===== src/rtl/alpha_beta_predictor.sv =====
// alpha_beta_predictor: fixed-point alpha-beta tracker.
// This block consumes the four phase strobes (latch, update, predict, output) and
// produces one one-step-ahead prediction per frame. It also flags any illegal
// phase order with a sequence_error pulse.
// The optional macro PREDICTOR_ERR_COUNT_EN adds an 8-bit saturating error counter.
// The counter comes with two extra ports: error_clear and error_count.
module alpha_beta_predictor #(
    parameter int DATA_W      = 16,
    parameter int FRAC_W      = 8,
    parameter int ALPHA_SHIFT = 1,
    parameter int BETA_SHIFT  = 3
) (
    input  logic                     clock,
    input  logic                     reset,
    input  logic                     latch_trigger,
    input  logic                     update_trigger,
    input  logic                     predict_trigger,
    input  logic                     output_trigger,
    input  logic signed [DATA_W-1:0] sample_in,
    output logic signed [DATA_W-1:0] prediction_out,
    output logic                     out_valid,
    output logic                     sequence_error
`ifdef PREDICTOR_ERR_COUNT_EN
    ,
    input  logic                     error_clear,
    output logic [7:0]               error_count
`endif
);

    // Internal state width: two guard bits above the scaled sample range.
    localparam int W  = DATA_W + FRAC_W + 2;
    // Extended width for intermediate sums, so they can never overflow before saturation.
    localparam int WE = W + 2;

    // Saturation limits for the state registers: the output range scaled by 2^FRAC_W.
    localparam logic signed [WE-1:0] ST_MAX_E =
        $signed({5'b00000, {(DATA_W-1){1'b1}}, {FRAC_W{1'b0}}});
    localparam logic signed [WE-1:0] ST_MIN_E =
        $signed({5'b11111, {(DATA_W-1){1'b0}}, {FRAC_W{1'b0}}});

    // Saturation limits for the integer output, expressed at state width.
    localparam logic signed [W-1:0] OUT_MAX =
        $signed({{(FRAC_W+3){1'b0}}, {(DATA_W-1){1'b1}}});
    localparam logic signed [W-1:0] OUT_MIN =
        $signed({{(FRAC_W+3){1'b1}}, {(DATA_W-1){1'b0}}});

    typedef enum logic [1:0] {
        WAIT_LATCH   = 2'd0,
        WAIT_UPDATE  = 2'd1,
        WAIT_PREDICT = 2'd2,
        WAIT_OUTPUT  = 2'd3
    } state_t;

    state_t state_reg;
    state_t state_next;

    logic signed [W-1:0] sample_reg;
    logic signed [W-1:0] x_hat;
    logic signed [W-1:0] v_hat;
    logic signed [W-1:0] x_pred;
    logic                primed;

    logic do_latch;
    logic do_update;
    logic do_predict;
    logic do_output;
    logic err_event;

    logic [3:0] trig;
    assign trig = {output_trigger, predict_trigger, update_trigger, latch_trigger};

    // Sign-extend a state value to the intermediate width.
    function automatic logic signed [WE-1:0] ext(input logic signed [W-1:0] v);
        return $signed({{2{v[W-1]}}, v});
    endfunction

    // Clamp an intermediate value into the scaled state range.
    function automatic logic signed [W-1:0] sat_state(input logic signed [WE-1:0] v);
        logic signed [WE-1:0] c;
        if (v > ST_MAX_E) begin
            c = ST_MAX_E;
        end else if (v < ST_MIN_E) begin
            c = ST_MIN_E;
        end else begin
            c = v;
        end
        return W'(c);
    endfunction

    // Drop the fraction (floor) and clamp to the signed output range.
    function automatic logic signed [DATA_W-1:0] sat_out(input logic signed [W-1:0] v);
        logic signed [W-1:0] sh;
        logic signed [W-1:0] c;
        sh = v >>> FRAC_W;
        if (sh > OUT_MAX) begin
            c = OUT_MAX;
        end else if (sh < OUT_MIN) begin
            c = OUT_MIN;
        end else begin
            c = sh;
        end
        return DATA_W'(c);
    endfunction

    // Datapath arithmetic, evaluated at the extended width.
    logic signed [WE-1:0] resid_e;
    logic signed [WE-1:0] x_upd_e;
    logic signed [WE-1:0] v_upd_e;
    logic signed [WE-1:0] pred_e;
    logic signed [W-1:0]  sample_scaled;

    assign sample_scaled = $signed({{2{sample_in[DATA_W-1]}}, sample_in, {FRAC_W{1'b0}}});
    assign resid_e       = ext(sample_reg) - ext(x_pred);
    assign x_upd_e       = ext(x_pred) + (resid_e >>> ALPHA_SHIFT);
    assign v_upd_e       = ext(v_hat) + (resid_e >>> BETA_SHIFT);
    assign pred_e        = ext(x_hat) + ext(v_hat);

    // Phase state register.
    always_ff @(posedge clock or posedge reset) begin
        if (reset) begin
            state_reg <= WAIT_LATCH;
        end else begin
            state_reg <= state_next;
        end
    end

    // Next-state logic.
    // A lone latch always resynchronises into WAIT_UPDATE.
    // Any other illegal event falls back to WAIT_LATCH.
    always_comb begin
        state_next = state_reg;
        case (trig)
            4'b0000: state_next = state_reg;
            4'b0001: state_next = WAIT_UPDATE;
            4'b0010: state_next = (state_reg == WAIT_UPDATE)  ? WAIT_PREDICT : WAIT_LATCH;
            4'b0100: state_next = (state_reg == WAIT_PREDICT) ? WAIT_OUTPUT  : WAIT_LATCH;
            4'b1000: state_next = WAIT_LATCH;
            default: state_next = WAIT_LATCH;
        endcase
    end

    // Decode phase actions and illegal events from the current state and strobes.
    always_comb begin
        do_latch   = 1'b0;
        do_update  = 1'b0;
        do_predict = 1'b0;
        do_output  = 1'b0;
        err_event  = 1'b0;
        case (trig)
            4'b0000: begin
            end
            4'b0001: begin
                do_latch  = 1'b1;
                err_event = (state_reg != WAIT_LATCH);
            end
            4'b0010: begin
                if (state_reg == WAIT_UPDATE) begin
                    do_update = 1'b1;
                end else begin
                    err_event = 1'b1;
                end
            end
            4'b0100: begin
                if (state_reg == WAIT_PREDICT) begin
                    do_predict = 1'b1;
                end else begin
                    err_event = 1'b1;
                end
            end
            4'b1000: begin
                if (state_reg == WAIT_OUTPUT) begin
                    do_output = 1'b1;
                end else begin
                    err_event = 1'b1;
                end
            end
            default: err_event = 1'b1;
        endcase
    end

    // Filter state registers.
    // Each register is written only in the phase that owns it.
    always_ff @(posedge clock or posedge reset) begin
        if (reset) begin
            sample_reg <= '0;
            x_hat      <= '0;
            v_hat      <= '0;
            x_pred     <= '0;
            primed     <= 1'b0;
        end else begin
            if (do_latch) begin
                sample_reg <= sample_scaled;
            end
            if (do_update) begin
                if (!primed) begin
                    x_hat  <= sample_reg;
                    v_hat  <= '0;
                    primed <= 1'b1;
                end else begin
                    x_hat <= sat_state(x_upd_e);
                    v_hat <= sat_state(v_upd_e);
                end
            end
            if (do_predict) begin
                x_pred <= sat_state(pred_e);
            end
        end
    end

    // Registered output value with a valid pulse.
    // Both become visible in the cycle after the output strobe.
    always_ff @(posedge clock or posedge reset) begin
        if (reset) begin
            prediction_out <= '0;
            out_valid      <= 1'b0;
        end else begin
            out_valid <= do_output;
            if (do_output) begin
                prediction_out <= sat_out(x_pred);
            end
        end
    end

    // One-cycle error pulse for each illegal event.
    always_ff @(posedge clock or posedge reset) begin
        if (reset) begin
            sequence_error <= 1'b0;
        end else begin
            sequence_error <= err_event;
        end
    end

`ifdef PREDICTOR_ERR_COUNT_EN
    // Saturating error counter. A clear wins over a simultaneous increment.
    always_ff @(posedge clock or posedge reset) begin
        if (reset) begin
            error_count <= 8'd0;
        end else if (error_clear) begin
            error_count <= 8'd0;
        end else if (err_event && (error_count != 8'hFF)) begin
            error_count <= error_count + 8'd1;
        end
    end
`endif

endmodule


===== config.mk =====
export PLATFORM = asap7
export DESIGN_NAME = alpha_beta_predictor
export DESIGN_NICKNAME = d
export VERILOG_FILES = /design/src/rtl/alpha_beta_predictor.sv
export SDC_FILE = /design/constraint.sdc
export NUM_CORES = 1
export LEC_CHECK = 0
export BUFFER_PORTS_ARGS = -buffer_cell BUFx2_ASAP7_75t_R
export CORE_MARGIN = 1.5
export CORE_UTILIZATION = 40
export CORNER = BC
export CTS_BUF_LIST = BUFx4_ASAP7_75t_R BUFx8_ASAP7_75t_R
export CTS_CLUSTER_DIAMETER = 15
export DETAILED_ROUTE_END_ITERATION = 7
export PLACE_DENSITY = 0.66
export SKIP_CTS_REPAIR_TIMING = 1
export SYNTH_ARGS = -nofsm -noshare
export SYNTH_HDL_FRONTEND = slang
export SYNTH_SLANG_ARGS = --single-unit

===== constraint.sdc =====
# times in ps, capacitances in fF
create_clock -name clock -period 800 [get_ports clock]
set_clock_uncertainty 5 [all_clocks]
set_input_delay 120 -clock clock [delete_from_list [all_inputs] [get_ports clock]]
set_output_delay 120 -clock clock [all_outputs]
set_load 10 [all_outputs]

==> impl_metrics.tcl, run 1 <==
set metrics [dict create \
    status "finished, final reports clean" \
    synthesis.area_sq_um 176 \
    cts.sinks 109 \
    grt_max_degree 62 \
    synth_most_common_cell "NAND2x1" \
    tightest_slew_ps 241 \
    power_density_mw_per_mm2 5810 \
    drt.antenna.violating_nets 0 \
    dieArea_sq_um 575 \
    crit_start "x_pred[3]" \
    reg2reg_to "v_hat[2]" \
    yosysSeqAreaShare_pct 23.5 \
    drtPass1Iterations 4 \
    fp.dieW_microns 24.0 \
    hpwlAfterDp_microns 3220 \
    track_usage_pct 8.52 \
    vdd_drop_max_mv 1.64 \
    endpoint "v_hat[2]" \
    p_sw_share_pct 45.6 \
    power.internal_w 0.000578 \
    setup_viol 0 \
    grt_pass1_wl_microns 6340 \
    crit_arrival_ps 720 \
    hold_viol 0 \
    critPathKind "flip-flop to flip-flop" \
    start_util_pct 40.4 \
    largest_registers "v_hat x24, x_hat x24, x_pred x24" \
    portBuffers 39 \
    rsz0062_at_grt "false" \
    clkTransAtPathRegs_ps 24 \
    cts-root-buf "BUFx4" \
    fillers 2225 \
    antenna_cells 0 \
    finalWeightedCongestion 0.589 \
    grt-ovfl-total 0 \
    slew_headroom_pct 24.7 \
    synth_top_cells_by_count "NAND2x1 (117), INVx1 (113), DFFASRHQNx1 (109), OA21x2 (99), XNOR2x2 (94)" \
    drt_iter0_drc 338 \
    synth_seq_cells 109 \
    io_pins 40 \
    layout_min_cycle_time_ps 684 \
    setup_total_negative_slack_ps 0 \
    cts_max_path_buffers 2 \
    fmax_mhz 1460 \
    period_share_pct 85.5 \
    cp.required_ps 836 \
    drv_slew 0 \
    fin_util_pct 42.0 \
    vias 13300 \
    crit_path_max_fanout 23 \
    drc_errors 0 \
    reg2reg_depth 27 \
    core_region_area_sq_um 436 \
    hold_path.class "flip-flop to flip-flop" \
    finalWorstSetupSlack_ps 116 \
    cts_buffers 9 \
    drive_above_1_share_pct 36.9 \
    drt-total-wl_microns 4170 \
    syn_inst 1360 \
    combPwrFrac_pct 67.6 \
    p_seq_share_pct 21.8 \
    r2r_start "x_pred[3]" \
    r2r_slack_ps 116 \
    nets 1467 \
    cts_tree "done" \
    p_sw_w 0.000485 \
    synth_cell_types 52 \
    yosysTopAreaCell "DFFASRHQNx1" \
    leakagePower_nw 119 \
    cp-start-kind "flip-flop" \
    via_per_inst 8.33 \
    ys.flop_type "DFFASRHQNx1" \
    cap_violations 0 \
    dieHeight_microns 24.0 \
    worstSkewPairLatency_ps 55 \
    syn_avg_cell_area_sq_um 0.129 \
    cts-htree-levels 3 \
    preCtsSetupSlack_ps 127 \
    routedWlPerCell_microns 2.61 \
    syn_to_final_growth_pct 3.99 \
    end_kind "flip-flop" \
    synth_top_area_share_pct 23.5 \
    ys_async_sr_fraction_pct 100 \
    yosys_warnings 1 \
    clkPwrFrac_pct 10.6 \
    num_rows 77 \
    synth.area.top_cells "DFFASRHQNx1 (23%), XNOR2x2 (8.6%), NAND2x1 (5.8%), OA21x2 (5.7%), AO21x1 (4.1%)" \
    grt_pass1_vias 11700 \
]
[power groups by stage]
stage / clock network (W) / registers, W / logic [W]
3_5_place_dp: 0 / 0.000236 / 0.000712
2_1_floorplan: 0 / 0.000205 / 0.000688
4_1_cts: 0.000115 / 0.000231 / 0.000714
3_3_place_gp: 0 / 0.000236 / 0.000708
5_1_grt: 0.000121 / 0.000234 / 0.000743
6_report: 0.000113 / 0.000231 / 0.000719
[metal layers]
layer | GRT usage, % | up-vias | wire (microns)
M3 | 18.2 | 767 | 2160
M4 | 2.12 | 65 | 360
M2 | 19.3 | 7590 | 1570
M6 | 0 | 0 | 0
M1 | - | 4868 | -
M7 | 0 | - | 0
M5 | 1.57 | 2 | 78
[per-stage QoR]
stage	power [W]	std cells	instance area [sq um]	hold WS (ps)
floorplan	0.000894	1468	181	37.4
global placement	0.000945	1579	182	39.8
detailed placement	0.000948	1579	182	40.3
CTS	0.00106	1595	183	41.0
global route	0.00110	1595	183	42.4
finish	0.00106	1595	183	41.1
[kinds of logic (layout without fill, tap and decap cells)]
family,count (synthesis),in the layout,synth area share (%)
AO/OA/AOI/OAI,408,408,28.4
XOR/XNOR,138,138,12.7
adder cells (fa/ha/maj),59,59,4.77
buffers and inverters,197,170,6.67
flip-flops,109,109,23.5
other,1,109,0.0248
AND/OR/NAND/NOR,448,448,24.0
[worst min path at each step]
| stage | startpoint | end | cells after the start |
|---|---|---|---|
| 2_1_floorplan | x_hat[12] | x_hat[12] | 1 |
| 3_5_place_dp | x_hat[14] | x_hat[14] | 1 |
| 6_report | x_hat[11] | x_hat[11] | 1 |
| 3_3_place_gp | x_hat[11] | x_hat[11] | 1 |
| 5_1_grt | x_hat[14] | x_hat[14] | 1 |
| 4_1_cts | x_hat[14] | x_hat[14] | 1 |
[area by class of cell]
class,instances,area [sq um],share of cell area [%]
Clock inverter,4,0.277,0.151
Tie cell,109,4.77,2.60
Multi-Input combinational cell,1053,123,67.2
Sequential cell,109,41.3,22.6
Tap cell,154,4.49,2.45
Timing Repair Buffer,41,3.02,1.65
Inverter,113,4.96,2.71
Clock buffer,12,1.30,0.709
[cells in the final DEF, fill, tap and decap left out, types with 34 or more instances in the layout]
cell type,n
OR3x1,40
AND2x2,62
XOR2x2,34
NAND2x1,117
BUFx2,39
OA21x2,99
XNOR2x2,94
TIEHIx1,109
INVx1,112
NOR2x1,37
AO21x1,83
AND3x1,39
DFFASRHQNx1,109
OR2x2,49
MAJx2,50
[worst max-delay path, stage by stage, from the launching register on]
cell,delay [ps]
DFFASRHQNx1,62
AND2x4,26
AND3x1,20
XNOR2x2,24
FAx1,24
FAx1,38
INVx1,17
OA211x2,26
AO32x1,28
AO211x2,21
OA211x2,27
OA21x2,20
AOI211x1,15
NOR3x1,19
OR3x1,31
NAND2x1,17
INVx1,9
MAJx2,20
OA21x2,17
MAJx2,19
INVx1,9
FAx1,38
INVx1,12
OR4x1,27
AOI21x1,10
AO21x2,40
AND4x1,27
AO21x1,12
(Power assumes the default switching activity.)
==> inputs of run 2 (changes only) <==
--- a/config.mk
+++ b/config.mk
@@ -5,6 +5,7 @@
 export SDC_FILE = /design/constraint.sdc
 export NUM_CORES = 1
 export LEC_CHECK = 0
+export ABC_AREA = 1
 export BUFFER_PORTS_ARGS = -buffer_cell BUFx2_ASAP7_75t_R
 export CORE_MARGIN = 1.5
 export CORE_UTILIZATION = 40
==> run 2 against run 1 <==
Compared with the run above:
- sequential share of layout area shrank 1.4 points
- via count is 2.5% lower
- largest power group unchanged
- clock-buffer cell count down 1
- critical path type unchanged
- core utilization increased by 1.3 points
==> impl_metrics.tcl, run 2 <==
set metrics [dict create \
    status "finished, final reports clean" \
    synth_most_common_cell "INVx1" \
    syn_avg_cell_area_sq_um 0.118 \
    drtPass1Iterations 3 \
    worstSetupPathDepth 25 \
    rsz0062_at_grt "false" \
    syn_to_final_growth_pct 6.43 \
    cp_slowest_cell "FAx1" \
    drive_above_1_share_pct 19.7 \
    cap_violations 0 \
    fillers 2360 \
    whs_path_depth 2 \
    cts_tree "done" \
    drt-total-wl_microns 4010 \
    fin_cells 1835 \
    tightest_slew_ps 235 \
    path_buf_inv 3 \
    layout_min_cycle_time_ps 645 \
    track_usage_pct 8.21 \
    drt.antenna.violating_nets 0 \
    synthesis.area_sq_um 183 \
    ys_async_sr_fraction_pct 100 \
    drt_iter0_drc 165 \
    drc_errors 0 \
    fmax_mhz 1550 \
    grt_pass1_wl_microns 6260 \
    ys.flop_type "DFFASRHQNx1" \
    crit_family "simple AND/OR/NAND/NOR gates" \
    yosysTopAreaCell "DFFASRHQNx1" \
    hpwlAfterDp_microns 3330 \
    mostFrequentLayoutCell "INVx1" \
    slew_headroom_pct 26.5 \
    hold_path.class "flip-flop to flip-flop" \
    grt_pass1_vias 12000 \
    vdd_drop_max_mv 3.26 \
    cts-root-buf "BUFx8" \
    grt-ovfl-total 0 \
    final_cell_mix "INVx1 (216), NAND2x1 (206), NOR2x1 (197)" \
    dieArea_sq_um 595 \
    period_share_pct 80.7 \
    fin_total_pwr_w 0.00139 \
    yosys_warnings 1 \
    ff_latch_area_sq_um 41.3 \
    cts_max_path_buffers 2 \
    synth_top_cells_by_count "INVx1 (218), NAND2x1 (206), NOR2x1 (197), AOI21x1 (170), OAI21x1 (143)" \
    cp.required_ps 827 \
    grt_max_degree 62 \
    reg2reg_depth 25 \
    timing.hold.ws_ps 48.4 \
    worstSkewPairLatency_ps 46 \
    setup_total_negative_slack_ps 0 \
    synth.area.top_cells "DFFASRHQNx1 (23%), AOI21x1 (11%), NAND2x1 (9.8%), NOR2x1 (9.4%), OAI21x1 (9.1%)" \
    power_density_mw_per_mm2 7120 \
    routedWlPerCell_microns 2.18 \
    via_per_inst 7.06 \
    drv_slew 0 \
    finalWeightedCongestion 0.606 \
    nets 1705 \
    crit_path_max_incr_delay_ps 80 \
    crit_arrival_ps 672 \
    start_util_pct 40.7 \
    crit_top_cell "NOR2x1" \
    dieHeight_microns 24.4 \
    antenna_cells 0 \
    io_pins 40 \
    cts-htree-levels 3 \
    leakagePower_nw 117 \
    yosysSeqAreaShare_pct 22.6 \
    place_inst 1819 \
    end_kind "flip-flop" \
    multi_input_area_sq_um 128 \
    core_region_area_sq_um 450 \
    synth_top_area_share_pct 22.6 \
    vias 13000 \
    cts_buffers 9 \
    portBuffers 39 \
    setup_viol 0 \
    critPathKind "flip-flop to flip-flop" \
    synth_seq_cells 109 \
    hold_viol 0 \
    largest_registers "v_hat x24, x_hat x24, x_pred x24" \
    fp.dieW_microns 24.4 \
    syn_inst 1555 \
    clkTransAtPathRegs_ps 17 \
    synth_cell_types 37 \
    num_rows 78 \
    cts.sinks 109 \
    cp-start-kind "flip-flop" \
    crit_path_max_fanout 15 \
]
run 2: changes by cell type after synthesis, moves of 44 or more:
cell | before | now
AOI21x1 | 23 | 170
INVx1 | 113 | 218
NAND2x1 | 117 | 206
NOR2x1 | 37 | 197
OA21x2 | 99 | 19
OAI21x1 | 32 | 143
XNOR2x2 | 94 | 33
XOR2x2 | 34 | 78
run 2: cell families after synthesis:
logic type / Yosys count / share of synthesized area, %
xor gates and xnor gates: 114 / 10.0
AOI/OAI and AO/OA: 428 / 25.8
and+or+nand+nor: 610 / 32.0
other: 1 / 0.0239
buffers and inverters: 270 / 7.59
adders and majority gates: 23 / 2.01
DFF: 109 / 22.6
run 2: metrics by stage:
step	util (%)	instance area [sq um]	setup slack [ps]
6_report	43.3	195	155
5_1_grt	43.3	195	126
4_1_cts	43.3	195	158
3_5_place_dp	42.6	192	161
3_3_place_gp	42.6	192	171
2_1_floorplan	-	188	232
run 2: layout make-up:
type | instances | share of cell area [%]
Multi-Input combinational cell | 1175 | 65.6
Sequential cell | 109 | 21.2
Inverter | 225 | 5.11
Tie cell | 109 | 2.44
Tap cell | 156 | 2.33
Timing Repair Buffer | 45 | 1.79
Clock buffer | 11 | 0.950
Clock inverter | 5 | 0.568
run 2: worst paths after layout:
check,start,slack [ps],end
max in group asynchronous,reset,566,sample_reg[21]
max reg2reg,x_pred[7],155,v_hat[9]
min reg2reg,prediction_out[15],48,prediction_out[15]
min in group asynchronous,reset,94,state_reg[1]
max,x_pred[7],155,v_hat[9]
min,prediction_out[15],48,prediction_out[15]
run 2: metal layers:
layer / vias up / routed length [microns] / track usage (%)
M7: - / 0 / 0
M6: 0 / 0 / 0
M5: 0 / 58 / 0.956
M4: 53 / 265 / 1.66
M3: 484 / 2150 / 18.3
M2: 7375 / 1530 / 18.6
M1: 5050 / - / -
run 2: worst register-to-register path: stages, from the launching register on:
cell         delay, ps
DFFASRHQNx1         61
NAND2x1             26
NOR2x1              16
NAND2x2             14
FAx1                28
NAND3x1             30
AOI21x1             18
OAI21x1             18
AOI21x1             19
NAND2x1             11
OA211x2             22
FAx1                80
AND2x2              36
NOR2x1              14
INVx1               10
NOR2x1              12
INVx1                9
NOR2x1               9
OAI21x1             11
NAND2x1             13
FAx1                30
INVx1               26
NOR3x1              19
AOI21x1             56
OAI21x1             28
NAND2x2             11
run 2: power by group:
part	internal [W]	leakage [nW]	switching, W
Combinational	0.000388	102	0.000639
Sequential	0.000180	12.3	0.0000362
Clock	0.0000645	1.98	0.0000813
==> inputs of run 3 (changes only) <==
--- a/config.mk
+++ b/config.mk
@@ -5,7 +5,7 @@
 export SDC_FILE = /design/constraint.sdc
 export NUM_CORES = 1
 export LEC_CHECK = 0
-export ABC_AREA = 1
+export ABC_AREA = 0
 export BUFFER_PORTS_ARGS = -buffer_cell BUFx2_ASAP7_75t_R
 export CORE_MARGIN = 1.5
 export CORE_UTILIZATION = 40
@@ -13,7 +13,7 @@
 export CTS_BUF_LIST = BUFx4_ASAP7_75t_R BUFx8_ASAP7_75t_R
 export CTS_CLUSTER_DIAMETER = 15
 export DETAILED_ROUTE_END_ITERATION = 7
-export PLACE_DENSITY = 0.66
+export PLACE_DENSITY = 0.68
 export SKIP_CTS_REPAIR_TIMING = 1
 export SYNTH_ARGS = -nofsm -noshare
 export SYNTH_HDL_FRONTEND = slang
==> constraint.sdc (replaced) <==
# times in ps, capacitances in fF
create_clock -name clock -period 523 [get_ports clock]
set_clock_uncertainty 5 [all_clocks]
set_input_delay 78.45 -clock clock [delete_from_list [all_inputs] [get_ports clock]]
set_output_delay 78.45 -clock clock [all_outputs]
set_load 10 [all_outputs]
==> run 3 against run 2 <==
Compared with the run above:
- combinational power up 35%
- sequential share of layout area is 1.8 points lower
- die area is 3.4% lower
- the run now ends with setup timing unresolved
==> impl_metrics.tcl, run 3 (same netlist as run 1, synthesis figures left out) <==
set metrics [dict create \
    violations "setup timing" \
    tightest_slew_ps 256 \
    grt_pass1_vias 13000 \
    syn_to_final_growth_pct 21.1 \
    fillers 2209 \
    fin_cells 1909 \
    fmax_mhz 1640 \
    multi_input_area_sq_um 124 \
    whs_path_depth 2 \
    portBuffers 39 \
    core_region_area_sq_um 436 \
    hold_path.class "input pin to flip-flop" \
    cts-htree-levels 3 \
    cp-start-kind "flip-flop" \
    vias 14800 \
    cts_tree "done" \
    routedWlPerCell_microns 2.39 \
    postPlaceCellArea_sq_um 208 \
    worstSkewPairLatency_ps 58 \
    reg2reg_depth 27 \
    drc_errors 0 \
    worst_hold_startpoint "sample_in[6]" \
    r2r_slack_ps -85 \
    hpwlAfterDp_microns 3580 \
    cap_violations 0 \
    cts_max_path_buffers 2 \
    drv_slew 0 \
    clkTransAtPathRegs_ps 28 \
    leakagePower_nw 152 \
    dieArea_sq_um 575 \
    timing.hold.ws_ps 28.1 \
    mostFrequentLayoutCell "BUFx3" \
    final_area_sq_um 213 \
    hold_viol 0 \
    via_per_inst 7.78 \
    critPathKind "flip-flop to flip-flop" \
    reg2reg_to "v_hat[5]" \
    start_util_pct 40.4 \
    final_cell_mix "BUFx3 (292), NAND2x1 (116), INVx1 (111)" \
    nets 1781 \
    place_inst 1873 \
    ff_latch_area_sq_um 41.3 \
    grt_pass1_wl_microns 6870 \
    power_density_mw_per_mm2 8980 \
    min_to "sample_reg[14]" \
    largest_registers "v_hat x24, x_hat x24, x_pred x24" \
    end_kind "flip-flop" \
    fp.dieW_microns 24.0 \
    cp.required_ps 563 \
    period_share_pct 116 \
    io_pins 40 \
    grt_max_degree 110 \
    crit_path_max_incr_delay_ps 57 \
    grt-ovfl-total 0 \
    num_rows 77 \
    cts-root-buf "BUFx4" \
    cp_slowest_cell "DFFASRHQNx1" \
    drive_above_1_share_pct 48.5 \
    path_buf_inv 5 \
    rsz0062_at_grt "true" \
    track_usage_pct 9.22 \
    finalWorstSetupSlack_ps -85.3 \
    r2r_start "x_pred[0]" \
    drt_iter0_drc 355 \
    drtPass1Iterations 4 \
    setup_total_negative_slack_ps -3964 \
    slew_headroom_pct 19.9 \
    crit_path_max_fanout 8 \
    dieHeight_microns 24.0 \
    vdd_drop_max_mv 2.76 \
    crit_start "x_pred[0]" \
    setup_viol 70 \
    status "finished with violations" \
    finalWeightedCongestion 0.609 \
    crit_family "compound AO/OA/AOI/OAI gates" \
    drt.antenna.violating_nets 0 \
    cts.sinks 109 \
    antenna_cells 0 \
    drt-total-wl_microns 4570 \
    crit_arrival_ps 648 \
    layout_min_cycle_time_ps 608 \
    cts_buffers 9 \
]
[run 3: worst max-delay path by stage]
stage / end / slack [ps] / cells after the start
global placement: v_hat[7] / -75 / 27
detailed placement: v_hat[5] / -81 / 27
finish: v_hat[5] / -85 / 27
global route: v_hat[2] / -101 / 27
floorplan: v_hat[1] / -95 / 29
CTS: v_hat[5] / -88 / 27
[run 3: stage by stage]
step / utilization (%) / power [W] / setup slack (ps)
6_report: 48.9 / 0.00191 / -85.3
5_1_grt: 48.9 / 0.00197 / -101
4_1_cts: 48.3 / 0.00188 / -87.9
3_5_place_dp: 47.8 / 0.00169 / -81.4
3_3_place_gp: 47.8 / 0.00168 / -74.7
2_1_floorplan: - / 0.00137 / -94.8
[run 3: report_power, final]
part / leakage, nW / internal, W / switching [W] / total [W]
clock: 1.32 / 0.0000548 / 0.000133 / 0.000188
combinational: 138 / 0.000753 / 0.000641 / 0.00139
sequential: 12.8 / 0.000280 / 0.0000528 / 0.000333
total: 152 / 0.00109 / 0.000827 / 0.00191
[run 3: metal layers]
layer	up-vias	track usage, %	wire (microns)
M6	0	0	0
M1	5504	-	-
M5	0	2.11	119
M2	8289	20.8	1680
M3	954	19.5	2320
M4	96	2.25	444
M7	-	0	0
[run 3: area by class of cell]
class	instances	share of cell area, %
Clock buffer	9	0.431
Clock inverter	7	0.664
Inverter	113	2.33
Multi-Input combinational cell	1056	58.0
Sequential cell	109	19.4
Tap cell	154	2.11
Tie cell	109	2.24
Timing Repair Buffer	352	14.8
